--- src/rtl/mmio_uart_tx.sv ---
// mmio_uart_tx -- memory-mapped UART transmitter with a small transmit FIFO.
//
// A store to TX_ADDR enqueues din[7:0]; a store to STATUS_ADDR clears the
// sticky overrun flag. Frames are 8N1 (start, 8 data bits LSB first, stop),
// each bit held for CLKS_PER_BIT clocks. Queued bytes go out back-to-back.
//
// Ports
//   clock      : single rising-edge clock
//   clear      : synchronous active-high reset
//   wren       : store strobe from the MEM stage
//   addr[7:0]  : word address of the store / status read
//   din[31:0]  : store data (only [7:0] is used for transmit)
//   dout[31:0] : {29'b0, overrun, fifo_full, busy} when addr == STATUS_ADDR, else 0
//   tx         : registered serial output, idles high
//   busy       : frame in progress or FIFO non-empty
//   fifo_full  : FIFO holds FIFO_DEPTH entries
module mmio_uart_tx #(
   parameter int unsigned CLKS_PER_BIT = 4,
   parameter int unsigned FIFO_DEPTH   = 4,
   parameter logic [7:0]  TX_ADDR      = 8'hFF,
   parameter logic [7:0]  STATUS_ADDR  = 8'hFE
) (
   input  logic        clock,
   input  logic        clear,
   input  logic        wren,
   input  logic [7:0]  addr,
   input  logic [31:0] din,
   output logic [31:0] dout,
   output logic        tx,
   output logic        busy,
   output logic        fifo_full
);

   localparam int PTR_W  = $clog2(FIFO_DEPTH);
   localparam int CNT_W  = PTR_W + 1;
   localparam int BAUD_W = (CLKS_PER_BIT > 1) ? $clog2(CLKS_PER_BIT) : 1;

   localparam logic [BAUD_W-1:0] BAUD_LAST = BAUD_W'(CLKS_PER_BIT - 1);
   localparam logic [CNT_W-1:0]  DEPTH_CNT = CNT_W'(FIFO_DEPTH);

   typedef enum logic [1:0] {
      IDLE  = 2'd0,
      START = 2'd1,
      DATA  = 2'd2,
      STOP  = 2'd3
   } state_t;

   state_t            state;
   logic [BAUD_W-1:0] baud_cnt;
   logic [2:0]        bit_idx;
   logic [7:0]        shreg;

   logic [7:0]        fifo_mem [FIFO_DEPTH];
   logic [PTR_W-1:0]  wr_ptr;
   logic [PTR_W-1:0]  rd_ptr;
   logic [CNT_W-1:0]  count;
   logic              overrun;

   logic              tx_sel;
   logic              st_sel;
   logic              fifo_empty;
   logic              push;
   logic              drop;
   logic              pop;
   logic              baud_done;

   // Upper store bits carry no meaning for the transmitter.
   logic [23:0]       din_unused;
   assign din_unused = din[31:8];

   // Decode, FIFO handshakes and status read
   always_comb begin
      tx_sel     = wren && (addr == TX_ADDR);
      st_sel     = wren && (addr == STATUS_ADDR);
      fifo_empty = (count == '0);
      fifo_full  = (count == DEPTH_CNT);
      // fullness is judged on pre-edge state: a same-edge pop does not rescue it
      push       = tx_sel && !fifo_full;
      drop       = tx_sel && fifo_full;
      baud_done  = (baud_cnt == BAUD_LAST);
      // head is taken when idle, or at the last stop-bit cycle for gapless frames
      pop        = !fifo_empty && ((state == IDLE) || ((state == STOP) && baud_done));
      busy       = (state != IDLE) || !fifo_empty;
      dout       = 32'b0;
      if (addr == STATUS_ADDR) begin
         dout = {29'b0, overrun, fifo_full, busy};
      end
   end

   // FIFO pointers and occupancy
   always_ff @(posedge clock) begin
      if (clear) begin
         wr_ptr <= '0;
         rd_ptr <= '0;
         count  <= '0;
      end else begin
         if (push) wr_ptr <= wr_ptr + 1'b1;
         if (pop)  rd_ptr <= rd_ptr + 1'b1;
         case ({push, pop})
            2'b10:   count <= count + 1'b1;
            2'b01:   count <= count - 1'b1;
            default: count <= count;
         endcase
      end
   end

   // FIFO storage (data only, never reset)
   always_ff @(posedge clock) begin
      if (push) begin
         fifo_mem[wr_ptr] <= din[7:0];
      end
   end

   // Sticky overrun: a status write wins over a drop at the same edge
   always_ff @(posedge clock) begin
      if (clear) begin
         overrun <= 1'b0;
      end else if (st_sel) begin
         overrun <= 1'b0;
      end else if (drop) begin
         overrun <= 1'b1;
      end
   end

   // Transmit FSM; tx is driven directly from this register
   always_ff @(posedge clock) begin
      if (clear) begin
         state    <= IDLE;
         baud_cnt <= '0;
         bit_idx  <= 3'd0;
         tx       <= 1'b1;
      end else begin
         case (state)
            IDLE: begin
               baud_cnt <= '0;
               tx       <= 1'b1;
               if (pop) begin
                  shreg <= fifo_mem[rd_ptr];
                  state <= START;
                  tx    <= 1'b0;
               end
            end

            START: begin
               if (baud_done) begin
                  baud_cnt <= '0;
                  bit_idx  <= 3'd0;
                  tx       <= shreg[0];
                  state    <= DATA;
               end else begin
                  baud_cnt <= baud_cnt + 1'b1;
               end
            end

            DATA: begin
               if (baud_done) begin
                  baud_cnt <= '0;
                  if (bit_idx == 3'd7) begin
                     tx    <= 1'b1;
                     state <= STOP;
                  end else begin
                     bit_idx <= bit_idx + 3'd1;
                     tx      <= shreg[bit_idx + 3'd1];
                  end
               end else begin
                  baud_cnt <= baud_cnt + 1'b1;
               end
            end

            STOP: begin
               if (baud_done) begin
                  baud_cnt <= '0;
                  if (pop) begin
                     // next byte starts immediately, no idle bit between frames
                     shreg <= fifo_mem[rd_ptr];
                     tx    <= 1'b0;
                     state <= START;
                  end else begin
                     tx    <= 1'b1;
                     state <= IDLE;
                  end
               end else begin
                  baud_cnt <= baud_cnt + 1'b1;
               end
            end

            default: begin
               state    <= IDLE;
               baud_cnt <= '0;
               tx       <= 1'b1;
            end
         endcase
      end
   end

endmodule

--- config.mk ---
export PLATFORM = ihp-sg13g2
export DESIGN_NAME = mmio_uart_tx
export DESIGN_NICKNAME = d
export VERILOG_FILES = /design/src/rtl/mmio_uart_tx.sv
export SDC_FILE = /design/constraint.sdc
export NUM_CORES = 1
export LEC_CHECK = 0
export ABC_AREA = 1
export BUFFER_PORTS_ARGS = -buffer_cell sg13g2_buf_2
export CAP_MARGIN = 20
export CORE_UTILIZATION = 37
export DETAILED_ROUTE_END_ITERATION = 7
export PLACE_DENSITY_LB_ADDON = 0.12
export SLEW_MARGIN = 20
export SYNTH_ARGS = -nofsm -noshare
export SYNTH_HDL_FRONTEND = slang
export SYNTH_SLANG_ARGS = --single-unit
--- constraint.sdc ---
create_clock -name clock -period 1.7 [get_ports clock]
set_clock_uncertainty 0.2 [all_clocks]
set_input_delay 0.255 -clock clock [delete_from_list [all_inputs] [get_ports clock]]
set_output_delay 0.255 -clock clock [all_outputs]
set_load 0.005 [all_outputs]
Word-level counts from Yosys, hierarchy flattened
Memory sizes are Yosys's and may differ from the RTL's. A register that Yosys moved wholly into a read port is not among the register bits.
Index checks and enable logic that the tools add are counted.

word-level totals
  register bits after elaboration = 24
  bits in writable memories = 32
  output and inout bits = 35
  logic and storage cells = 86
  memories = 1

memories
  name      words  bits a word  read ports  clocked after memory_dff  write ports  line  RTL
  fifo_mem  4      8            1           1                         1            53    logic [7:0] fifo_mem [FIFO_DEPTH];

operators by class
  add/sub/neg operators = 6
  $lt $le $gt $ge = 1
  equality and inequality tests = 16
  muxes and demuxes = 30
  bitwise gates (word level) = 1
  reductions and logical operators = 22

operators by type and width
  operator                                                                      count
  8-bit == test, second input constant                                          2
  2-bit 2-to-1 mux                                                              8
  8-bit 2-to-1 mux                                                              2
  8-bit one-hot mux with 2 select lines                                         1
  3-bit 2-to-1 mux                                                              4
  2-bit != test, second input constant                                          6
  3-bit one-hot mux with 2 select lines                                         2
  1-bit 2-to-1 mux                                                              9
  2-bit == test, second input constant                                          4
  2-bit one-hot mux with 4 select lines                                         1
  2-bit nonzero test                                                            4
  2-bit by 1-bit adder with 2-bit output, second input constant                 3
  3-bit by 1-bit adder with 3-bit output, second input constant                 2
  3-bit == test, second input constant                                          2
  1-bit logical AND                                                             6
  3-bit AND reduction                                                           2
  5-bit AND reduction                                                           1
  2-bit by 1-bit == test with 1-bit output, second input constant               2
  3-bit by 4-bit less-than comparator with 1-bit output, second input constant  1
  1-bit one-hot mux with 4 select lines                                         1
  2-bit one-hot mux with 2 select lines                                         1
  4-bit AND reduction                                                           1
  1-bit binary-select mux with 3-bit select                                     1
  3-bit zero test                                                               1
  7 further kinds                                                               9

Depth between registers and ports, before layout
Gate-level depths: netlist (run 1).

  depth after elaboration = 7
  depth in mapped cells = 10
  gate-level depth less buffers = 9

Worst setup path before layout (run 1)
Ideal clock, no wire load.

  path kind = input-to-reg
  start point = in addr[7]
  end point = mem fifo_mem[1][0]
  library setup time = 126 ps
  arrival time = 953 ps
  path slack = 420 ps
  cell stages on the path = 9
  buffers on the path = 1
  cells stage by stage = nand2_2 -> nor2b_2 -> nand3_1 -> inv_2 -> nand2_2 -> nor2_2 -> nand2_2 -> buf_8 -> o21ai_1

on the way
  longest elaborated chain between the ends = 5

RTL lines
  what                                    line  RTL
  start: declaration                      26    input logic [7:0] addr,
  8-bit == test                           73    tx_sel = wren && (addr == TX_ADDR);
  1-bit logical AND                       73
  1-bit logical AND                       78    push = tx_sel && !fifo_full;
  1-bit 2-to-1 mux                        109   if (push) begin
  1-bit 2-to-1 mux (implied by the code)  110   fifo_mem[wr_ptr] <= din[7:0];
  end: declaration                        53

No other way between the ends.

Final worst setup path (run 1)
  start point = reg count[0]
  end point = out dout[0]

on the way
  longest elaborated chain between the ends = 4

RTL lines
  what                      line  RTL
  start: declaration        56    logic [CNT_W-1:0] count;
  start signal: assignment  100   2'b10: count <= count + 1'b1;
  start signal: assignment  101   2'b01: count <= count - 1'b1;
  start signal: assignment  102   default: count <= count;
  3-bit zero test           75    fifo_empty = (count == '0);
  1-bit zero test           83    busy = (state != IDLE) || !fifo_empty;
  1-bit logical OR          83
  3-bit 2-to-1 mux          85    if (addr == STATUS_ADDR) begin
  end: declaration          28    output logic [31:0] dout,

No other way between the ends.

==> results_dict.tcl, run 1 <==
set metrics [dict create \
    reg2reg_slack_ps 260 \
    avgViaCountPerCell 4.91 \
    reg2reg_from "state[0]$_SDFFE_PP0P_" \
    reg2reg_depth 7 \
    critical_path_required_ps 1240 \
    relSlewSlack 0.923 \
    overflow 0 \
    min_from "addr[0]" \
    cp_common_cell "nor2_1" \
    rows 31 \
    numCtsBuffers 17 \
    synth_area_leader_cell "dfrbpq_1" \
    gp_congestion 0.455 \
    route.detailed.drc 0 \
    ys_types 26 \
    dp.final_hpwl_microns 6780 \
    core_sq_um 14100 \
    synth_common_cells "66 x o21ai_1, 64 x nand2_1, 58 x dfrbpq_1, 42 x inv_1, 34 x buf_1" \
    max_freq_mhz 651 \
    r2r_end "shreg[5]$_DFFE_PP_" \
    grt_pass1_vias 2482 \
    cpLargestDelayFamily "simple AND/OR/NAND/NOR gates" \
    grt_pass1_wl_microns 14300 \
    placed_area_sq_um 6050 \
    hold_path_depth 4 \
    worst_path_max_delay_cell "dfrbpq_1" \
    critPathLaunchType "flop" \
    violations "fanout limit" \
    fp.dieW_microns 156 \
    fin_util 0.471 \
    drive_gt1_frac 0.125 \
    yosys.area.top_type_share 0.524 \
    routed-via-count 2394 \
    cp_num_buf_inv 1 \
    clock_path_buffers 2 \
    drtPass1Iterations 4 \
    worst_ir_drop_vdd_mv 4.86 \
    taps 0 \
    fin_crit_ps 1540 \
    antenna_found_initial 0 \
    dpl_worst_slack_ps 173 \
    synth_area_leaders "dfrbpq_1 52%, o21ai_1 11%, nand2_1 8.6%, buf_1 4.6%, inv_1 4.2%" \
    crit_end "dout[0]" \
    finalSetupTns_ps 0 \
    whs_ps 69.9 \
    path_cells "nor2_1, nand2_1, nor3_2, nor2_1, buf_2" \
    min_path_type "input pin to flop" \
    crit_type "flop to output pin" \
    drv_cap 0 \
    root_buffer "buf_4" \
    fin_area_sq_um 6640 \
    synthCells 367 \
    outcome "finished, violations left" \
    start_util 0.384 \
    drt_iter0_markers 125 \
    routed_wl_microns 8820 \
    antenna_left 0 \
    diodes 0 \
    rsz0062_at_grt "no" \
    syn_avg_cell_area_sq_um 14.8 \
    slew_viol_final 0 \
    worstSetupStartpoint "count[0]$_SDFFE_PP0P_" \
    clock_latency_ps 330 \
    clkSinkCount 58 \
    setup_ws_ps 163 \
    syn_to_final_growth_pct 22.6 \
    crit_fanout 4 \
    final_nets 527 \
    fin_crit_sh 0.904 \
    arrival_ps 1080 \
    port_buffers 24 \
    wl_per_cell_microns 18.1 \
    hold_viol 0 \
    worst_slew_pin_slew_ps 192 \
    p_leak_nw 491 \
    cts_tree "built" \
    setup_violations 0 \
    htreeDepth 4 \
    final_cells 488 \
    power_density_nw_per_um2 577 \
    yosys_register_bits 58 \
    postCtsSetupBuffers 0 \
    dieHeight_microns 156 \
    yosys_warnings 1 \
    post-place-cells 455 \
    synth-seq-area-share 0.524 \
    track_usage 0.0526 \
    syn-cell-area_sq_um 5420 \
    ioPinCount 78 \
    cpPeakStageDelay_ps 200 \
    clk_pin_slew_ps 30 \
    synth_ff_type "dfrbpq_1" \
    cp-end-kind "output pin" \
    die_area_sq_um 24300 \
    total_power_mw 3.83 \
    worst-path-stages 5 \
    yosysMostFrequentCell "o21ai_1" \
    grt_max_degree 17 \
    drv_fanout 1 \
]
==> tightest hold or removal path, stage by stage <==
cell and delay [ps]:
buf_2 60, or2_1 140, nor2b_1 70, nor3_1 40
==> cell usage in the layout (no fill, tap or decap), types with 6 or more instances in the layout <==
| cell | synthesis | routed |
|---|---|---|
| nand3_1 | 10 | 10 |
| buf_8 | 4 | 17 |
| tielo | 1 | 29 |
| nand2_2 | 6 | 6 |
| dlygate4sd3_1 | 0 | 10 |
| nand2_1 | 64 | 64 |
| buf_2 | 2 | 28 |
| dfrbpq_1 | 58 | 58 |
| inv_1 | 42 | 48 |
| a21oi_1 | 19 | 19 |
| tiehi | 1 | 58 |
| nor3_1 | 13 | 12 |
| buf_1 | 34 | 15 |
| o21ai_1 | 66 | 66 |
| nor2_1 | 22 | 22 |
==> power breakdown <==
group	switching [mW]	total (mW)	internal, mW
combinational	0.370	0.612	0.242
clock	0.396	1.11	0.718
sequential	0.0510	2.10	2.05
==> routing by layer <==
metal	share of wire	wire, microns	global-route usage	vias to the layer above
Metal1	-	-	-	1354
Metal2	0.56	4920	0.128	1020
Metal3	0.43	3830	0.0872	20
Metal4	0.0084	74	0	0
Metal5	0	0	0	-
==> how the worst min path moves through the flow <==
stage | to | slack, ps
finish | overrun$_SDFFE_PP0P_ | 70
global route | overrun$_SDFFE_PP0P_ | 60
CTS | overrun$_SDFFE_PP0P_ | 60
detailed placement | baud_cnt[0]$_SDFF_PP0_ | 70
global placement | baud_cnt[0]$_SDFF_PP0_ | 60
floorplan | baud_cnt[0]$_SDFF_PP0_ | 40
==> sequential cells by signal, indices dropped and copies added (netlist names), named ones only <==
register,count
fifo_mem,32
state,2
tx,1
overrun,1
baud_cnt,2
wr_ptr,2
count,3
shreg,8
bit_idx,3
rd_ptr,2
==> cell type report <==
cell class | instances | area, sq um
clock buffers | 17 | 392
flip-flops and latches | 58 | 2840
tie cells | 87 | 631
multi-input cells | 223 | 1960
fillers | 860 | 7480
clock inverters | 6 | 32.7
inverters | 43 | 236
repair buffers | 54 | 550
==> repair_timing <==
| item | 4_1_cts | 5_1_grt |
|---|---|---|
| resized for setup | 0 | 1 |
| hold endpoints to repair | 36 | 0 |
| setup endpoints to repair | 0 | 2 |
| hold buffers | 10 | 0 |
==> kinds of logic (layout without fill, tap and decap cells) <==
kind of cell           count (synthesis)  count (layout)  synth area share
AND/OR/NAND/NOR                      130             130             0.194
AO/OA/AOI/OAI                         87              87             0.147
buffers and inverters                 84             120             0.113
flip-flops                            58              58             0.524
multiplexers                           4               4            0.0134
other                                  2              87           0.00268
XOR/XNOR                               2               2           0.00536
No activity file was read; power rests on OpenSTA's default activity.
==> run 2, diff against run 1 <==
--- a/config.mk
+++ b/config.mk
@@ -8,6 +8,7 @@
 export ABC_AREA = 1
 export BUFFER_PORTS_ARGS = -buffer_cell sg13g2_buf_2
 export CAP_MARGIN = 20
+export CORE_MARGIN = 20
 export CORE_UTILIZATION = 37
 export DETAILED_ROUTE_END_ITERATION = 7
 export PLACE_DENSITY_LB_ADDON = 0.12
==> results_dict.tcl, run 2 (synthesis gave the netlist of run 1 again) <==
set metrics [dict create \
    outcome "finished, violations left" \
    violations "fanout limit" \
    htreeDepth 4 \
    p_leak_nw 496 \
    worst_ir_drop_vdd_mv 5.53 \
    slew_viol_final 0 \
    critical_path_required_ps 1240 \
    avgViaCountPerCell 4.80 \
    dpl_worst_slack_ps 183 \
    drt_iter0_markers 66 \
    dp.final_hpwl_microns 6990 \
    die_area_sq_um 25900 \
    wl_metal2_microns 4960 \
    setup_ws_ps 207 \
    min_path_type "input pin to flop" \
    port_buffers 24 \
    fin_util 0.470 \
    grt_max_degree 17 \
    wl_metal3_microns 3950 \
    crit_type "flop to output pin" \
    total_power_mw 3.83 \
    critPathLaunchType "flop" \
    track_usage 0.0499 \
    drv_cap 0 \
    overflow 0 \
    start_util 0.384 \
    relSlewSlack 0.921 \
    routed_wl_microns 8940 \
    multiInputGateArea_sq_um 1960 \
    setup_violations 0 \
    fin_crit_sh 0.878 \
    syn_to_final_growth_pct 22.4 \
    antenna_found_initial 0 \
    clkSinkCount 58 \
    antenna_left 0 \
    top_regs "fifo_mem (32), shreg (8)" \
    numCtsBuffers 17 \
    fillers 856 \
    postCtsSetupBuffers 0 \
    grt_pass1_wl_microns 14400 \
    ioPinCount 78 \
    power_density_nw_per_um2 578 \
    clock_latency_ps 340 \
    worst_slew_pin_slew_ps 198 \
    fin_crit_ps 1490 \
    rows 31 \
    arrival_ps 1040 \
    drv_fanout 1 \
    final_nets 527 \
    fp.dieW_microns 161 \
    largest_reg_flops 32 \
    dr_wl_metal4_microns 28 \
    max_freq_mhz 670 \
    taps 0 \
    diodes 0 \
    cp-end-kind "output pin" \
    drive_gt1_frac 0.125 \
    route.detailed.drc 0 \
    rsz0062_at_grt "no" \
    core_sq_um 14100 \
    clock_path_buffers 2 \
    cts_tree "built" \
    finalSetupTns_ps 0 \
    gp_congestion 0.493 \
    root_buffer "buf_4" \
    grt_pass1_vias 2423 \
    top_register "fifo_mem" \
    dieHeight_microns 161 \
    clk_pin_slew_ps 30 \
    crit_fanout 4 \
    hold_viol 0 \
    layout_common_cells "66 x o21ai_1, 64 x nand2_1, 58 x dfrbpq_1, 58 x tiehi, 48 x inv_1" \
    drtPass1Iterations 4 \
    final-seq-area_sq_um 2840 \
    routed-via-count 2341 \
    layout_commonest_cell "o21ai_1" \
    wl_per_cell_microns 18.3 \
]
==> run 2: critical path, stage by stage, from the launching register on <==
cell and delay (ps):
dfrbpq_1 200, nor2_2 100, nand2_1 120, nor3_2 130
nor2_1 70, buf_2 80
==> run 2: metrics by stage <==
step	instances	hold WS (ps)	area [sq um]
6_report	488	61.5	6630
5_1_grt	488	78.2	6630
4_1_cts	488	51.5	6620
3_5_place_dp	455	62.1	6030
3_3_place_gp	455	63.3	6030
2_1_floorplan	452	44.7	6030
==> run 2: routing by layer <==
layer   global-route usage  part of all wire
Metal5                   0                 0
Metal3              0.0841              0.44
Metal2               0.119              0.55
Metal4                   0            0.0031
==> run 2: report_power, final <==
part / switching (mW) / internal (mW)
clock network: 0.403 / 0.719
registers: 0.0519 / 2.05
logic: 0.365 / 0.239
total: 0.820 / 3.01
==> run 2: final timing paths <==
check	startpoint	to	slack, ps	cells past startpoint
hold / removal	addr[0]	overrun$_SDFFE_PP0P_	60	4
setup / recovery	count[0]$_SDFFE_PP0P_	dout[0]	210	5
hold reg to reg	baud_cnt[0]$_SDFF_PP0_	baud_cnt[0]$_SDFF_PP0_	70	1
setup reg to reg	state[0]$_SDFFE_PP0P_	shreg[6]$_DFFE_PP_	250	7
==> run 2: final cells by class <==
class / instances / share of cell area
inverter: 43 / 0.0356
multi-input combinational: 223 / 0.296
tie: 87 / 0.0952
timing repair buffer: 54 / 0.0805
clock buffer: 17 / 0.0591
sequential: 58 / 0.429
clock inverter: 6 / 0.00493
==> run 2: repair_timing <==
item                                    CTS  global route
hold buffers                             10             0
resized for setup                         0             2
endpoints found under the setup margin    0             2
endpoints found under the hold margin    36             0
==> run 3, diff against run 2 <==
--- a/config.mk
+++ b/config.mk
@@ -8,6 +8,8 @@
 export ABC_AREA = 1
 export BUFFER_PORTS_ARGS = -buffer_cell sg13g2_buf_2
 export CAP_MARGIN = 20
+export CELL_PAD_IN_SITES_DETAIL_PLACEMENT = 0
+export CELL_PAD_IN_SITES_GLOBAL_PLACEMENT = 1
 export CORE_MARGIN = 20
 export CORE_UTILIZATION = 37
 export DETAILED_ROUTE_END_ITERATION = 7
==> constraint.sdc (replaced) <==
create_clock -name clock -period 1.7 [get_ports clock]
set_clock_uncertainty 0.2 [all_clocks]
set_input_delay 0.085 -clock clock [delete_from_list [all_inputs] [get_ports clock]]
set_output_delay 0.085 -clock clock [all_outputs]
set_load 0.005 [all_outputs]
==> results_dict.tcl, run 3 (synthesis gave the netlist of run 1 again) <==
set metrics [dict create \
    gp_congestion 0.481 \
    path_cells "dlygate4sd3_1, buf_2, nand2_2, nor2b_2, nand2_1, or2_1, nor2b_1, dlygate4sd3_1, nor3_1, dlygate4sd3_1" \
    clock_path_buffers 2 \
    root_buffer "buf_4" \
    busiest_layer "Metal2" \
    final-seq-area_sq_um 2840 \
    dpl_worst_slack_ps 239 \
    finalSetupTns_ps 0 \
    grt_pass1_wl_microns 14500 \
    antenna_found_initial 0 \
    setup_violations 0 \
    fin_crit_sh 0.956 \
    crit_type "input pin to flop" \
    seq_power_share 0.551 \
    ioPinCount 78 \
    track_usage 0.0497 \
    start_util 0.384 \
    cp-end-kind "flop" \
    fin_util 0.473 \
    diodes 0 \
    post-place-cells 454 \
    overflow 0 \
    rows 31 \
    multiInputGateArea_sq_um 1950 \
    fp.dieW_microns 161 \
    p_leak_nw 488 \
    antenna_left 0 \
    violations "fanout limit" \
    cp_common_cell "dlygate4sd3_1" \
    postCtsSetupBuffers 0 \
    setup_ws_ps 74.4 \
    placed_area_sq_um 6020 \
    arrival_ps 1640 \
    critical_path_required_ps 1710 \
    routed-via-count 2340 \
    fillers 878 \
    route.detailed.drc 0 \
    critPathLaunchType "input pin" \
    crit_fanout 4 \
    top_register "fifo_mem" \
    drt_iter0_markers 93 \
    worst_slew_pin_slew_ps 210 \
    p_sw_frac 0.212 \
    drtPass1Iterations 4 \
    pwr-share-clk 0.293 \
    dieHeight_microns 161 \
    gr-usage-metal3 0.0808 \
    worst_ir_drop_vdd_mv 8.20 \
    fin_area_sq_um 6680 \
    dp.final_hpwl_microns 6990 \
    power_density_nw_per_um2 572 \
    p_comb_frac 0.157 \
    drv_cap 0 \
    rsz0062_at_grt "no" \
    clkSinkCount 58 \
    routed_wl_microns 8880 \
    clk_pin_slew_ps 30 \
    power.internal_mw 3.01 \
    grt_max_degree 17 \
    whs_ps 21.6 \
    drv_fanout 1 \
    fin_crit_ps 1630 \
    taps 0 \
    core_sq_um 14100 \
    syn_to_final_growth_pct 23.2 \
    layout_commonest_cell "o21ai_1" \
    holdBufCountCts 14 \
    final_nets 530 \
    min_path_type "input pin to flop" \
    worst_path_max_delay_cell "dlygate4sd3_1" \
    htreeDepth 4 \
    switchingPower_mw 0.811 \
    final_cells 491 \
    wl_per_cell_microns 18.1 \
    cts_resized 0 \
    outcome "finished, violations left" \
    relSlewSlack 0.916 \
    use_metal4 0 \
    drive_gt1_frac 0.120 \
    largest_reg_flops 32 \
    max_freq_mhz 615 \
    port_buffers 24 \
    slew_viol_final 0 \
    grt_pass1_vias 2497 \
    die_area_sq_um 25900 \
    cpPeakStageDelay_ps 380 \
    gr-usage-metal2 0.123 \
    clock_latency_ps 330 \
    top_regs "fifo_mem (32), shreg (8)" \
    layout_common_cells "66 x o21ai_1, 64 x nand2_1, 58 x dfrbpq_1, 58 x tiehi, 48 x inv_1" \
    total_power_mw 3.82 \
    avgViaCountPerCell 4.77 \
    hold_viol 0 \
    numCtsBuffers 17 \
    cts_tree "built" \
]
## run 3: changes by cell type in the layout (fill, tap and decap cells not counted), sizes merged
| cell | previous run | this run |
|---|---|---|
| dlygate4sd3 | 10 | 14 |
| buf | 61 | 60 |
## run 3: power groups by stage
stage / clock [mW] / sequential [mW] / combinational (mW)
6_report: 1.12 / 2.10 / 0.598
3_3_place_gp: 0 / 2.12 / 0.581
2_1_floorplan: 0 / 2.11 / 0.459
5_1_grt: 1.21 / 2.11 / 0.692
4_1_cts: 1.15 / 2.10 / 0.606
3_5_place_dp: 0 / 2.12 / 0.588
## run 3: worst max-delay path, delay by kind of cell
family,cells,cell delay (ps)
buf+inv,4,1170
simple gates,6,380
## run 3: per-layer routing
metal	routed length, microns	vias up	share of wire
Metal1	-	1357	-
Metal2	4990	966	0.56
Metal3	3830	17	0.43
Metal4	54	0	0.0061
Metal5	0	-	0
## run 3: path summary, 6_finish.rpt
check | start | to | slack (ps) | cells past startpoint
min | addr[3] | wr_ptr[0]$_SDFFE_PP0P_ | 20 | 8
max | addr[1] | overrun$_SDFFE_PP0P_ | 70 | 10
max reg2reg | count[0]$_SDFFE_PP0P_ | fifo_mem[2][6]$_DFFE_PP_ | 260 | 8
min reg2reg | baud_cnt[0]$_SDFF_PP0_ | baud_cnt[0]$_SDFF_PP0_ | 70 | 1
## run 3: final cells by class
| cell class | count | area share |
|---|---|---|
| Timing Repair Buffer | 57 | 0.0886 |
| Clock buffer | 17 | 0.0587 |
| Multi-Input combinational cell | 223 | 0.292 |
| Tie cell | 87 | 0.0946 |
| Sequential cell | 58 | 0.426 |
| Clock inverter | 6 | 0.00489 |
| Inverter | 43 | 0.0353 |
